[config.mk]
export PLATFORM = asap7
export DESIGN_NAME = vs1003_responder
export DESIGN_NICKNAME = d
export VERILOG_FILES = /design/src/rtl/vs1003_responder_pkg.sv /design/src/rtl/vs1003_responder_sync_fifo.sv /design/src/rtl/vs1003_responder.sv
export SDC_FILE = /design/constraint.sdc
export NUM_CORES = 1
export LEC_CHECK = 0
export BUFFER_PORTS_ARGS = -buffer_cell BUFx2_ASAP7_75t_R
export CAP_MARGIN = 20
export CORE_AREA = 0.5 0.5 37.8 38
export CORNER = BC
export CTS_CLUSTER_DIAMETER = 30
export DETAILED_ROUTE_END_ITERATION = 16
export DIE_AREA = 0 0 38.3 38.5
export PLACE_DENSITY = 0.59
export SLEW_MARGIN = 20
export SYNTH_ARGS = -nofsm -noshare
export SYNTH_HDL_FRONTEND = slang
export SYNTH_HIERARCHICAL = 1
export SYNTH_MINIMUM_KEEP_SIZE = 0
export SYNTH_SLANG_ARGS = --single-unit
[constraint.sdc]
# times in ps, capacitances in fF
create_clock -name CLK -period 530 [get_ports CLK]
set_input_delay 79.5 -clock CLK [delete_from_list [all_inputs] [get_ports CLK]]
set_output_delay 79.5 -clock CLK [all_outputs]
set_load 0.5 [all_outputs]
[src/rtl/vs1003_responder_pkg.sv]
// Shared constants and SCI state encoding for the VS1003B bus responder.
package vs_pkg;

  localparam logic [7:0]  OP_WRITE   = 8'h02;
  localparam logic [7:0]  OP_READ    = 8'h03;
  localparam logic [3:0]  ADDR_MODE  = 4'h0;
  localparam logic [3:0]  ADDR_VOL   = 4'hB;
  localparam logic [15:0] MODE_RESET = 16'h0800;
  localparam int          SM_RESET   = 2;

  typedef enum logic [2:0] {
    SCI_IDLE,
    SCI_OPCODE,
    SCI_ADDR,
    SCI_DATA,
    SCI_IGNORE
  } sci_state_t;

  function automatic logic [15:0] reg_reset_val(input logic [3:0] a);
    return (a == ADDR_MODE) ? MODE_RESET : 16'h0000;
  endfunction

endpackage

[src/rtl/vs1003_responder_sync_fifo.sv]
// Byte FIFO with show-ahead head output, occupancy count and synchronous flush.
module sync_fifo #(
  parameter int DEPTH = 32,
  parameter int WIDTH = 8
) (
  input  logic                       CLK,
  input  logic                       RST,
  input  logic                       flush,
  input  logic                       push,
  input  logic [WIDTH-1:0]           wr_data,
  input  logic                       pop,
  output logic [WIDTH-1:0]           rd_data,
  output logic [$clog2(DEPTH):0]     count,
  output logic                       full,
  output logic                       empty
);

  localparam int AW = $clog2(DEPTH);

  logic [WIDTH-1:0] mem [DEPTH];
  logic [AW-1:0]    wr_ptr, rd_ptr;
  logic             push_ok, pop_ok;

  assign full    = (count == (AW+1)'(DEPTH));
  assign empty   = (count == '0);
  assign push_ok = push && !full;
  assign pop_ok  = pop && !empty;
  assign rd_data = mem[rd_ptr];

  always_ff @(posedge CLK) begin
    if (push_ok && !flush) mem[wr_ptr] <= wr_data;
  end

  always_ff @(posedge CLK or negedge RST) begin
    if (!RST) begin
      wr_ptr <= '0;
      rd_ptr <= '0;
      count  <= '0;
    end else if (flush) begin
      wr_ptr <= '0;
      rd_ptr <= '0;
      count  <= '0;
    end else begin
      if (push_ok) wr_ptr <= wr_ptr + AW'(1);
      if (pop_ok)  rd_ptr <= rd_ptr + AW'(1);
      case ({push_ok, pop_ok})
        2'b10:   count <= count + (AW+1)'(1);
        2'b01:   count <= count - (AW+1)'(1);
        default: count <= count;
      endcase
    end
  end

endmodule

[src/rtl/vs1003_responder.sv]
// Slave end of the VS1003B SCI/SDI link: oversampled serial decode, register file,
// SDI byte FIFO and DREQ back-pressure.
//
// state      | meaning
// SCI_IDLE   | XCS high, waiting for a frame
// SCI_OPCODE | shifting in the 8-bit opcode
// SCI_ADDR   | shifting in the 8-bit address
// SCI_DATA   | shifting write data in / read data out on SO
// SCI_IGNORE | frame done or unsupported, wait for XCS high
module vs1003_responder
  import vs_pkg::*;
#(
  parameter int FIFO_DEPTH   = 32,
  parameter int DREQ_SPACE   = 4,
  parameter int SCI_BUSY     = 64,
  parameter int RESET_CYCLES = 1000
) (
  input  logic        CLK,
  input  logic        RST,
  input  logic        XCS,
  input  logic        XDCS,
  input  logic        SCLK,
  input  logic        SI,
  output logic        SO,
  output logic        DREQ,
  output logic [15:0] vol,
  output logic [15:0] mode,
  output logic        sci_wr,
  output logic [3:0]  sci_addr,
  output logic [15:0] sci_data,
  output logic [7:0]  dout,
  output logic        dout_valid,
  input  logic        dout_ready,
  output logic        overflow
);

  localparam int CW = $clog2(FIFO_DEPTH) + 1;
  localparam int HW = $clog2(RESET_CYCLES + 1);
  localparam int BW = $clog2(SCI_BUSY + 1);

  logic [1:0] xcs_q, xdcs_q, sclk_q, si_q;
  logic       sclk_d;
  logic       xcs_s, xdcs_s, si_s, rise, fall;

  always_ff @(posedge CLK or negedge RST) begin
    if (!RST) begin
      xcs_q  <= 2'b11;
      xdcs_q <= 2'b11;
      sclk_q <= 2'b00;
      si_q   <= 2'b00;
      sclk_d <= 1'b0;
    end else begin
      xcs_q  <= {xcs_q[0], XCS};
      xdcs_q <= {xdcs_q[0], XDCS};
      sclk_q <= {sclk_q[0], SCLK};
      si_q   <= {si_q[0], SI};
      sclk_d <= sclk_q[1];
    end
  end

  assign xcs_s  = xcs_q[1];
  assign xdcs_s = xdcs_q[1];
  assign si_s   = si_q[1];
  assign rise   = sclk_q[1] && !sclk_d;
  assign fall   = !sclk_q[1] && sclk_d;

  sci_state_t  state;
  logic [3:0]  bit_cnt;
  logic [14:0] sr;
  logic        is_read, addr_inv;
  logic [3:0]  addr_q;
  logic [15:0] rd_sr;
  logic [15:0] regs [16];
  logic [7:0]  rx_byte;
  logic [15:0] wr_word;
  logic        wr_fire, soft_rst;

  assign rx_byte  = {sr[6:0], si_s};
  assign wr_word  = {sr, si_s};
  assign wr_fire  = !xcs_s && (state == SCI_DATA) && rise && (bit_cnt == 4'd15)
                    && !is_read && !addr_inv;
  assign soft_rst = wr_fire && (addr_q == ADDR_MODE) && wr_word[SM_RESET];

  always_ff @(posedge CLK or negedge RST) begin
    if (!RST) begin
      state    <= SCI_IDLE;
      bit_cnt  <= '0;
      sr       <= '0;
      is_read  <= 1'b0;
      addr_inv <= 1'b0;
      addr_q   <= '0;
      rd_sr    <= '0;
      SO       <= 1'b0;
    end else if (xcs_s) begin
      state   <= SCI_IDLE;
      bit_cnt <= '0;
      SO      <= 1'b0;
    end else begin
      case (state)
        SCI_IDLE: begin
          state   <= SCI_OPCODE;
          bit_cnt <= '0;
        end
        SCI_OPCODE: if (rise) begin
          sr      <= {sr[13:0], si_s};
          bit_cnt <= bit_cnt + 4'd1;
          if (bit_cnt == 4'd7) begin
            bit_cnt <= '0;
            if (rx_byte == OP_WRITE) begin
              is_read <= 1'b0;
              state   <= SCI_ADDR;
            end else if (rx_byte == OP_READ) begin
              is_read <= 1'b1;
              state   <= SCI_ADDR;
            end else begin
              state   <= SCI_IGNORE;
            end
          end
        end
        SCI_ADDR: if (rise) begin
          sr      <= {sr[13:0], si_s};
          bit_cnt <= bit_cnt + 4'd1;
          if (bit_cnt == 4'd7) begin
            bit_cnt  <= '0;
            addr_q   <= rx_byte[3:0];
            addr_inv <= |rx_byte[7:4];
            rd_sr    <= (|rx_byte[7:4]) ? 16'h0000 : regs[rx_byte[3:0]];
            state    <= SCI_DATA;
          end
        end
        SCI_DATA: begin
          // read data leaves on falling edges so it is stable at the next rise
          if (fall && is_read) begin
            SO    <= rd_sr[15];
            rd_sr <= {rd_sr[14:0], 1'b0};
          end
          if (rise) begin
            sr      <= {sr[13:0], si_s};
            bit_cnt <= bit_cnt + 4'd1;
            if (bit_cnt == 4'd15) state <= SCI_IGNORE;
          end
        end
        SCI_IGNORE: state <= SCI_IGNORE;
        default:    state <= SCI_IDLE;
      endcase
    end
  end

  always_ff @(posedge CLK or negedge RST) begin
    if (!RST) begin
      for (int i = 0; i < 16; i++) regs[i] <= reg_reset_val(4'(i));
      sci_wr   <= 1'b0;
      sci_addr <= '0;
      sci_data <= '0;
    end else begin
      sci_wr <= wr_fire;
      if (wr_fire) begin
        sci_addr <= addr_q;
        sci_data <= wr_word;
        if (soft_rst) begin
          for (int i = 0; i < 16; i++) regs[i] <= reg_reset_val(4'(i));
        end else begin
          regs[addr_q] <= wr_word;
        end
      end
    end
  end

  assign vol  = regs[ADDR_VOL];
  assign mode = regs[ADDR_MODE];

  // SDI is only listened to while SCI is deselected
  logic       sdi_on, push;
  logic [2:0] sdi_cnt;
  logic [6:0] sdi_sr;
  logic [CW-1:0] fifo_count, free_cnt;
  logic       fifo_full, fifo_empty;

  assign sdi_on = !xdcs_s && xcs_s;
  assign push   = sdi_on && rise && (sdi_cnt == 3'd7);

  always_ff @(posedge CLK or negedge RST) begin
    if (!RST) begin
      sdi_cnt <= '0;
      sdi_sr  <= '0;
    end else if (!sdi_on) begin
      sdi_cnt <= '0;
    end else if (rise) begin
      sdi_sr  <= {sdi_sr[5:0], si_s};
      sdi_cnt <= sdi_cnt + 3'd1;
    end
  end

  sync_fifo #(.DEPTH(FIFO_DEPTH), .WIDTH(8)) u_fifo (
    .CLK     (CLK),
    .RST     (RST),
    .flush   (soft_rst),
    .push    (push),
    .wr_data ({sdi_sr, si_s}),
    .pop     (dout_ready),
    .rd_data (dout),
    .count   (fifo_count),
    .full    (fifo_full),
    .empty   (fifo_empty)
  );

  assign dout_valid = !fifo_empty;
  assign free_cnt   = CW'(FIFO_DEPTH) - fifo_count;

  logic [HW-1:0] hold_cnt;
  logic [BW-1:0] busy_cnt;

  always_ff @(posedge CLK or negedge RST) begin
    if (!RST) begin
      overflow <= 1'b0;
      hold_cnt <= HW'(RESET_CYCLES);
      busy_cnt <= '0;
      DREQ     <= 1'b0;
    end else begin
      if (soft_rst)               overflow <= 1'b0;
      else if (push && fifo_full) overflow <= 1'b1;
      if (soft_rst)               hold_cnt <= HW'(RESET_CYCLES);
      else if (hold_cnt != '0)    hold_cnt <= hold_cnt - HW'(1);
      if (wr_fire)                busy_cnt <= BW'(SCI_BUSY);
      else if (busy_cnt != '0)    busy_cnt <= busy_cnt - BW'(1);
      DREQ <= (hold_cnt == '0) && (busy_cnt == '0) && (free_cnt >= CW'(DREQ_SPACE));
    end
  end

endmodule

==> impl_metrics.json, run 1 <==
{
  "status": "completed",
  "setup_tns_ps": 0,
  "slew_headroom_pct": 2.73,
  "avgRoutedWirePerCell_um": 2.81,
  "diodes": 0,
  "syn_area_per_cell_um2": 0.144,
  "startpoint_type": "register",
  "async_flop_share_pct": 59.5,
  "dieArea_mm2": 0.00147,
  "grt_usage_pct": 8.37,
  "avgViaCountPerCell": 7.93,
  "max-cap-violations": 0,
  "post-cts-setup-buffers": 0,
  "setup_ws_ps": 47.0,
  "worstPathRequired_ps": 451,
  "clock_sinks": 632,
  "cp_slowest_stage_delay_ps": 66,
  "routed.top_layer": "M5",
  "r2r_setup_slack_ps": 103,
  "rr_startpoint": "state[0]$_DFFE_PN0P_",
  "critical_path.max_fanout": 115,
  "p_leak_nw": 252,
  "cts_buffers": 35,
  "preCtsSetupSlack_ps": 108,
  "m4_length_um": 877,
  "num_rows": 138,
  "p_total_w": 0.00482,
  "layout-drive-gt1-share_pct": 19.2,
  "first_pass_iters": 4,
  "critPathKind": "register to output port",
  "grt_start_max_net_pins": 116,
  "floorplan.initialDensity_pct": 32.8,
  "max_freq_mhz": 2070,
  "synth_flop_cell": "DFFASRHQNx1",
  "fillers": 6304,
  "cts-htree-levels": 2,
  "ios": 72,
  "synth_most_common_cell": "DFFASRHQNx1",
  "worstPathCellList": "BUFx6f > OA211x2 > OR3x1 > AND3x1 > AO21x1 > OA21x2 > BUFx2",
  "clk-insertion-delay-late_ps": 77,
  "hold_class": "input port to asynchronous set/reset pin",
  "finalSetupViolCount": 0,
  "critical_path_arrival_ps": 403,
  "synth_area_leaders": "DFFASRHQNx1 (31%), DFFHQNx1 (16%), OAI22x1 (8.1%), AO21x1 (6.9%), NAND2x1 (5.2%)",
  "grt_overflow_total": 0,
  "area_delta_synth_final_pct": 6.00,
  "power_density_mw_per_mm2": 9980,
  "wl_m2_um": 4420,
  "reg2reg_depth": 11,
  "portBuffers": 71,
  "slew_viol_final": 0,
  "drt_iter0_drc": 744,
  "max-clock-path-buffers": 3,
  "tightestPinTransition_ps": 311,
  "synth_warnings": 33,
  "synth.largest_area_cell": "DFFASRHQNx1",
  "grt_pass1_wl_um": 15600,
  "synth_top_area_share_pct": 31.3,
  "hpwl_um": 6540,
  "synthTopCellsByCount": "DFFASRHQNx1 (376), AO21x1 (357), INVx1 (291), NAND2x1 (268), NOR2x1 (265)",
  "fin_crit_ps": 483,
  "final_nets": 3389,
  "grt_pass1_vias": 25500,
  "die_w_um": 38.3,
  "place_congestion": 0.562,
  "synthCells": 3152,
  "finalHoldViolCount": 0,
  "crit_path_end_kind": "output port",
  "cts_tree": "built",
  "max-vdd-ir-drop_uv": 6240,
  "coreArea_mm2": 0.00139,
  "ys_ff_latch": 632,
  "dieHeight_um": 38.5,
  "antenna_left": 0,
  "vias": 29800,
  "cpMaxStageDelayCell": "OA211x2",
  "rsz0062_at_grt": "no",
  "finClkSkew_ps": 10.0,
  "r2r-end": "u_fifo/mem[19][7]$_DFFE_PP_",
  "wl_um": 10500,
  "drc": 0,
  "wl_m3_um": 5060,
  "seq_area_frac_synth_pct": 47.7,
  "path_buf_inv": 2,
  "fin_crit_sh_pct": 91.1,
  "cts.clk_slew.worst_paths_ps": 15,
  "syn_area_um2": 455,
  "synth_cell_type_count": 44,
  "cts_root_buf": "BUFx8",
  "cpLargestDelayFamily": "compound AO/OA/AOI/OAI gates"
}
## stage by stage
stage / utilization (%) / instances / hold slack (ps) / cell area [µm²]
6_report: 34.8 / 3754 / 13.3 / 482
4_1_cts: 34.7 / 3749 / 4.27 / 481
2_1_floorplan: - / 3526 / 30.8 / 472
3_5_place_dp: 33.6 / 3681 / 31.3 / 466
5_1_grt: 34.8 / 3754 / 7.72 / 482
3_3_place_gp: 33.6 / 3681 / 31.2 / 466
## worst max path at each step
| stage | startpoint | depth (start not counted) | slack, ps | to |
|---|---|---|---|---|
| after floorplan | sr[1]$_DFFE_PN0P_ | 15 | 184 | u_fifo/mem[27][5]$_DFFE_PP_ |
| after global placement | state[0]$_DFFE_PN0P_ | 11 | 111 | u_fifo/mem[3][6]$_DFFE_PP_ |
| after detailed placement | state[0]$_DFFE_PN0P_ | 11 | 108 | u_fifo/mem[20][3]$_DFFE_PP_ |
| after CTS | u_fifo/rd_ptr[2]$_DFFE_PN0P_ | 6 | 76 | dout[6] |
| after global routing | u_fifo/rd_ptr[2]$_DFFE_PN0P_ | 6 | 64 | dout[6] |
| final | u_fifo/rd_ptr[1]$_DFFE_PN0P_ | 7 | 47 | dout[7] |
## report_power, final
group          internal [W]  switching, W
logic              0.000752       0.00104
registers           0.00144      0.000170
clock network      0.000739      0.000682
total               0.00293       0.00189
## kinds of logic after synthesis
kind of cell / Yosys count / synth area share (%)
buffers and inverters: 597 / 8.31
adder cells (fa/ha/maj): 1 / 0.0448
flip-flops: 632 / 47.7
XOR/XNOR: 15 / 0.529
AND/OR/NAND/NOR: 891 / 18.0
AO/OA/AOI/OAI: 1014 / 25.4
other: 2 / 0.0192
## layout make-up
type / instances / area, µm² / share of cell area (%)
clock inverter: 15 / 1.65 / 0.341
multi-input combinational: 1921 / 200 / 41.5
timing repair buffer: 121 / 10.6 / 2.19
clock buffer: 49 / 13.5 / 2.80
tie: 376 / 16.4 / 3.41
inverter: 294 / 12.9 / 2.68
sequential: 632 / 217 / 45.0
tap: 346 / 10.1 / 2.09
## sequential cells by signal (all words and copies together), names as in the netlist, 10 cells and up
signal,count
sr,15
regs,224
hold_cnt,10
u_fifo/mem,256
vol,16
sci_data,16
mode,16
rd_sr,16
## repair_timing
| item | CTS | global route |
|---|---|---|
| hold buffers | 4 | 0 |
| hold endpoints to repair | 4 | 0 |
| gates resized for setup | 0 | 0 |
## placed cells by master (no fill, tap or decap), types with 22 or more instances in the layout
cell         count
BUFx3           34
DFFHQNx1       256
OR3x1           90
OR4x1           22
NAND2x1        268
OR2x2           23
AND2x4          26
AO21x1         357
DFFASRHQNx1    376
NOR2x1         265
INVx1          289
TIEHIx1        376
OA21x2          96
OAI21x1         33
AND3x1          67
OAI22x1        253
BUFx2           78
AND2x2          83
BUFx16f         32
OA211x2        185
## routing by layer
layer,vias up,GRT usage (%)
M5,0,1.12
M7,-,0
M3,1603,16.6
M4,128,1.68
M1,10800,-
M2,17200,21.5
M6,0,0
Power figures use the tool's default switching activity.
==> run 2, diff against run 1 <==
CELL_PAD_IN_SITES_DETAIL_PLACEMENT = 0   (was unset)
CELL_PAD_IN_SITES_GLOBAL_PLACEMENT = 2   (was unset)
PLACE_DENSITY = 0.74   (was 0.59)
==> run 2 against run 1 <==
Compared with the run above: critical path depth up 5; clock power about the same; via count up 0.25%; sequential cell count unchanged; register-to-register slack worse by 23 ps; power up 0.58%; cell count up 0.16%; cell area about the same; sequential power about the same; clock skew down 0.71 ps; critical path type is now register to register; largest cell class unchanged.
==> impl_metrics.json, run 2 (synthesized netlist as in run 1, its figures left out) <==
{
  "m3_usage_pct": 17.9,
  "placement.cell_area_um2": 467,
  "final_cell_area_um2": 483,
  "tightestPinTransition_ps": 243,
  "cts_root_buf": "BUFx8",
  "grt_usage_pct": 8.73,
  "floorplan.initialDensity_pct": 32.8,
  "max-cap-violations": 0,
  "diodes": 0,
  "switchingPower_w": 0.00190,
  "dieHeight_um": 38.5,
  "avgViaCountPerCell": 7.94,
  "portBuffers": 71,
  "largest_reg_flops": 256,
  "holdWs_ps": 9.14,
  "status": "completed",
  "worstPathRequired_ps": 598,
  "critPathKind": "register to register",
  "die_w_um": 38.3,
  "max-vdd-ir-drop_uv": 5520,
  "max_freq_mhz": 2220,
  "avgRoutedWirePerCell_um": 2.92,
  "gr-usage-m4_pct": 1.32,
  "post-cts-setup-buffers": 0,
  "grt_pass1_vias": 25500,
  "final_nets": 3395,
  "max-clock-path-buffers": 3,
  "grt_overflow_total": 0,
  "fin_crit_ps": 450,
  "p_total_w": 0.00485,
  "grt_pass1_wl_um": 16100,
  "finalHoldViolCount": 0,
  "startpoint_type": "register",
  "finalSetupViolCount": 0,
  "p_seq_share_pct": 33.7,
  "reg2reg_depth": 12,
  "fin_crit_sh_pct": 84.9,
  "dieArea_mm2": 0.00147,
  "cts-htree-levels": 2,
  "power_density_mw_per_mm2": 10000,
  "clock_power_share_pct": 29.5,
  "coreArea_mm2": 0.00139,
  "ios": 72,
  "grt_start_max_net_pins": 103,
  "antenna_left": 0,
  "drc": 0,
  "place_congestion": 0.557,
  "slew_headroom_pct": 24.2,
  "hold_class": "input port to asynchronous set/reset pin",
  "critical_path_arrival_ps": 518,
  "top_register": "u_fifo/mem",
  "vias": 29800,
  "rsz0062_at_grt": "no",
  "grt-busiest-layer": "M2",
  "p_sw_share_pct": 39.2,
  "combPwrFrac_pct": 36.8,
  "clk-insertion-delay-late_ps": 77,
  "slew_viol_final": 0,
  "grt_use_m2_pct": 22.1,
  "setup_tns_ps": 0,
  "num_rows": 138,
  "dp_cells": 3689,
  "hpwl_um": 6890,
  "wl_um": 11000,
  "final_cell_mix": "DFFASRHQNx1 (376), TIEHIx1 (376), AO21x1 (357)",
  "cts.clk_slew.worst_paths_ps": 14,
  "critical_path.max_fanout": 16,
  "crit_path_end_kind": "register",
  "first_pass_iters": 5,
  "drt_iter0_drc": 826,
  "cts_buffers": 36,
  "clock_sinks": 632,
  "finClkSkew_ps": 9.31,
  "layout-drive-gt1-share_pct": 19.4,
  "p_leak_nw": 252,
  "cts_tree": "built",
  "area_delta_synth_final_pct": 6.03,
  "largest_registers": "u_fifo/mem x256, regs x224",
  "cell_internal_pwr_w": 0.00294,
  "finalNonFillerCells": 3760
}
run 2: critical path, cell delays in order, from the launching register on:
cell and delay [ps]:
DFFASRHQNx1 68, NOR2x2 22, AND2x2 31, AND4x1 22, NAND2x1 32, INVx1 11
BUFx3 23, INVx1 41, AND2x2 29, AND4x1 69, AND2x2 48, NOR2x1 12
AO21x1 17
run 2: power by group through the flow:
| stage | Sequential [W] | Combinational (W) | Clock, W |
|---|---|---|---|
| CTS | 0.00164 | 0.00178 | 0.00144 |
| floorplan | 0.00151 | 0.00160 | 0 |
| global route | 0.00164 | 0.00186 | 0.00150 |
| detailed placement | 0.00168 | 0.00178 | 0 |
| global placement | 0.00168 | 0.00178 | 0 |
| finish | 0.00163 | 0.00178 | 0.00143 |
run 2: worst paths after layout:
path                                            from                          end  slack [ps]
worst max register to register  state[0]$_DFFE_PN0P_  u_fifo/mem[20][7]$_DFFE_PP_          80
min in group CLK                                 XCS           xcs_q[0]$_DFF_PN1_          13
worst min-delay path                             RST           vol[2]$_DFFE_PN0P_           9
worst max-delay path            state[0]$_DFFE_PN0P_  u_fifo/mem[20][7]$_DFFE_PP_          80
max in group asynchronous                        RST         mode[11]$_DFFE_PN1P_         386
worst min register to register   xdcs_q[0]$_DFF_PN1_          xdcs_q[1]$_DFF_PN1_          28
run 2: timing repair:
action	in CTS	in global routing
endpoints found under the hold margin	4	0
resized for setup	0	0
hold buffers	4	0
run 2: routing by layer:
metal / routed length (µm) / up-vias
M7: 0 / -
M6: 0 / 0
M5: 163 / 2
M4: 662 / 128
M3: 5470 / 1291
M2: 4690 / 17600
M1: - / 10800
run 2: stage by stage:
stage	worst slack [ps]	util, %
floorplan	184	-
global placement	85.2	33.6
detailed placement	81.1	33.6
CTS	81.7	34.7
global route	63.6	34.8
finish	79.8	34.8
run 2: layout make-up:
class / instances / area, µm²
Fill cell: 6530 / 906
Sequential cell: 632 / 217
Multi-Input combinational cell: 1921 / 200
Tie cell: 376 / 16.4
Clock buffer: 52 / 13.9
Inverter: 294 / 12.9
Timing Repair Buffer: 126 / 10.8
Tap cell: 346 / 10.1
Clock inverter: 13 / 1.15
==> run 3, diff against run 2 <==
PLACE_DENSITY = 0.76   (was 0.74)
clock period = 413 ps   (was 530 ps; I/O delays follow)
==> run 3 against run 2 <==
Compared with the run above: the flow now finishes with violations (slew limit); clock power is 27% higher; first-iteration DRC count is 14% lower; power is 28% higher; wire length is 2.5% lower; via count is 0.36% lower; sequential cell count stayed put; clock skew is 0.42 ps lower; critical endpoint is now dout[2].
==> impl_metrics.json, run 3 (synthesized netlist as in run 1, its figures left out) <==
{
  "reg2reg_depth": 11,
  "largest_reg_flops": 256,
  "fillers": 6395,
  "clock_sinks": 632,
  "placement.cell_area_um2": 469,
  "rsz0062_at_grt": "no",
  "p_seq_share_pct": 32.8,
  "slew_viol_final": 60,
  "die_w_um": 38.3,
  "p_leak_nw": 256,
  "area_delta_synth_final_pct": 6.80,
  "startpoint_type": "register",
  "num_rows": 138,
  "largest_registers": "u_fifo/mem x256, regs x224",
  "cts.clk_slew.worst_paths_ps": 18,
  "dieHeight_um": 38.5,
  "max-clock-path-buffers": 3,
  "ios": 72,
  "coreArea_mm2": 0.00139,
  "final_cell_area_um2": 486,
  "critical_path_arrival_ps": 339,
  "tightestPinTransition_ps": 388,
  "clock_power_share_pct": 29.3,
  "setup_tns_ps": 0,
  "hpwl_um": 6820,
  "cts_root_buf": "BUFx8",
  "antenna_left": 0,
  "grt_start_max_net_pins": 107,
  "vias": 29700,
  "p_sw_share_pct": 39.1,
  "multi_input_area_um2": 200,
  "combPwrFrac_pct": 37.9,
  "worstPathRequired_ps": 351,
  "fin_crit_ps": 401,
  "cts-htree-levels": 2,
  "switchingPower_w": 0.00242,
  "dieArea_mm2": 0.00147,
  "place_congestion": 0.565,
  "grt_usage_pct": 8.52,
  "max-cap-violations": 0,
  "finalNonFillerCells": 3794,
  "max_freq_mhz": 2500,
  "status": "complete, but fails checks",
  "hold_class": "input port to asynchronous set/reset pin",
  "floorplan.initialDensity_pct": 32.8,
  "wl_um": 10700,
  "holdWs_ps": 13.8,
  "diodes": 0,
  "fin_crit_sh_pct": 97.0,
  "top_register": "u_fifo/mem",
  "cts_buffers": 36,
  "cp_slowest_stage_delay_ps": 52,
  "avgRoutedWirePerCell_um": 2.82,
  "power_density_mw_per_mm2": 12700,
  "avgViaCountPerCell": 7.84,
  "drt_iter0_drc": 713,
  "cts_tree": "built",
  "clk-insertion-delay-late_ps": 77,
  "violations": "slew limit",
  "final_nets": 3430,
  "drc": 0,
  "grt_pass1_wl_um": 15700,
  "finClkSkew_ps": 8.89,
  "cpMaxStageDelayCell": "DFFASRHQNx1",
  "crit_path_end_kind": "output port",
  "portBuffers": 71,
  "first_pass_iters": 4,
  "layout-drive-gt1-share_pct": 20.2,
  "finalSetupViolCount": 0,
  "max-vdd-ir-drop_uv": 6350,
  "worstPathCellList": "BUFx6f > BUFx3 > NAND2x1 > OA211x2 > OR3x1 > AND3x1 > AO21x1 > OA21x2 > BUFx2",
  "finalHoldViolCount": 0,
  "critical_path.max_fanout": 30,
  "final_cell_mix": "DFFASRHQNx1 (376), TIEHIx1 (376), AO21x1 (357)",
  "critPathKind": "register to output port",
  "grt_pass1_vias": 25200,
  "grt_overflow_total": 0,
  "utilization_pct": 35.0,
  "dp_cells": 3711,
  "slew_headroom_pct": -21.1,
  "cell_internal_pwr_w": 0.00377,
  "register_area_um2": 217
}
==> run 3: metrics by stage <==
stage | power, W | setup WS, ps
2_1_floorplan | 0.00400 | 66.7
4_1_cts | 0.00621 | 2.86
6_report | 0.00619 | 12.4
5_1_grt | 0.00639 | 0.750
3_3_place_gp | 0.00442 | 49.6
3_5_place_dp | 0.00442 | 45.3
==> run 3: path summary, 6_finish.rpt <==
path | from | endpoint | slack, ps
max | u_fifo/rd_ptr[1]$_DFFE_PN0P_ | dout[2] | 12
min | RST | regs[16]$_DFFE_PN0P_ | 14
max reg2reg | state[1]$_DFFE_PN0P_ | u_fifo/mem[20][0]$_DFFE_PP_ | 43
min reg2reg | xdcs_q[0]$_DFF_PN1_ | xdcs_q[1]$_DFF_PN1_ | 29
max in group asynchronous | RST | mode[11]$_DFFE_PN1P_ | 170
min in group CLK | XCS | xcs_q[0]$_DFF_PN1_ | 15
==> run 3: cell type report <==
class | instances | area share [%]
inverter | 294 | 2.66
timing repair buffer | 161 | 2.91
tie | 376 | 3.38
clock buffer | 55 | 2.88
sequential | 632 | 44.7
tap | 346 | 2.08
clock inverter | 9 | 0.264
multi-input combinational | 1921 | 41.2
==> run 3: critical path, delay by kind of cell, from the launching register on <==
kind	cells	cell delay (ps)
buffers and inverters	3	78
flip-flops	1	52
AO/OA/AOI/OAI	3	63
AND/OR/NAND/NOR	3	46
==> run 3: what timing repair did <==
item / in CTS / in global routing
setup endpoints to repair: 0 / 8
setup buffers: 0 / 2
hold endpoints to repair: 32 / 0
resized for setup: 0 / 5
hold buffers: 15 / 0
==> run 3: per-layer routing <==
| metal | track usage (%) | wire, µm | share of wire [%] |
|---|---|---|---|
| M3 | 16.9 | 5160 | 48 |
| M4 | 1.45 | 711 | 6.6 |
| M2 | 21.8 | 4600 | 43 |
| M5 | 1.45 | 232 | 2.2 |
| M6 | 0 | 0 | 0 |
| M7 | 0 | 0 | 0 |
==> run 3: power by group through the flow <==
stage               sequential (W)  combinational (W)  clock [W]
floorplan                  0.00194            0.00206          0
CTS                        0.00204            0.00233    0.00184
global route               0.00204            0.00245    0.00190
global placement           0.00209            0.00233          0
detailed placement         0.00209            0.00233          0
finish                     0.00203            0.00235    0.00181
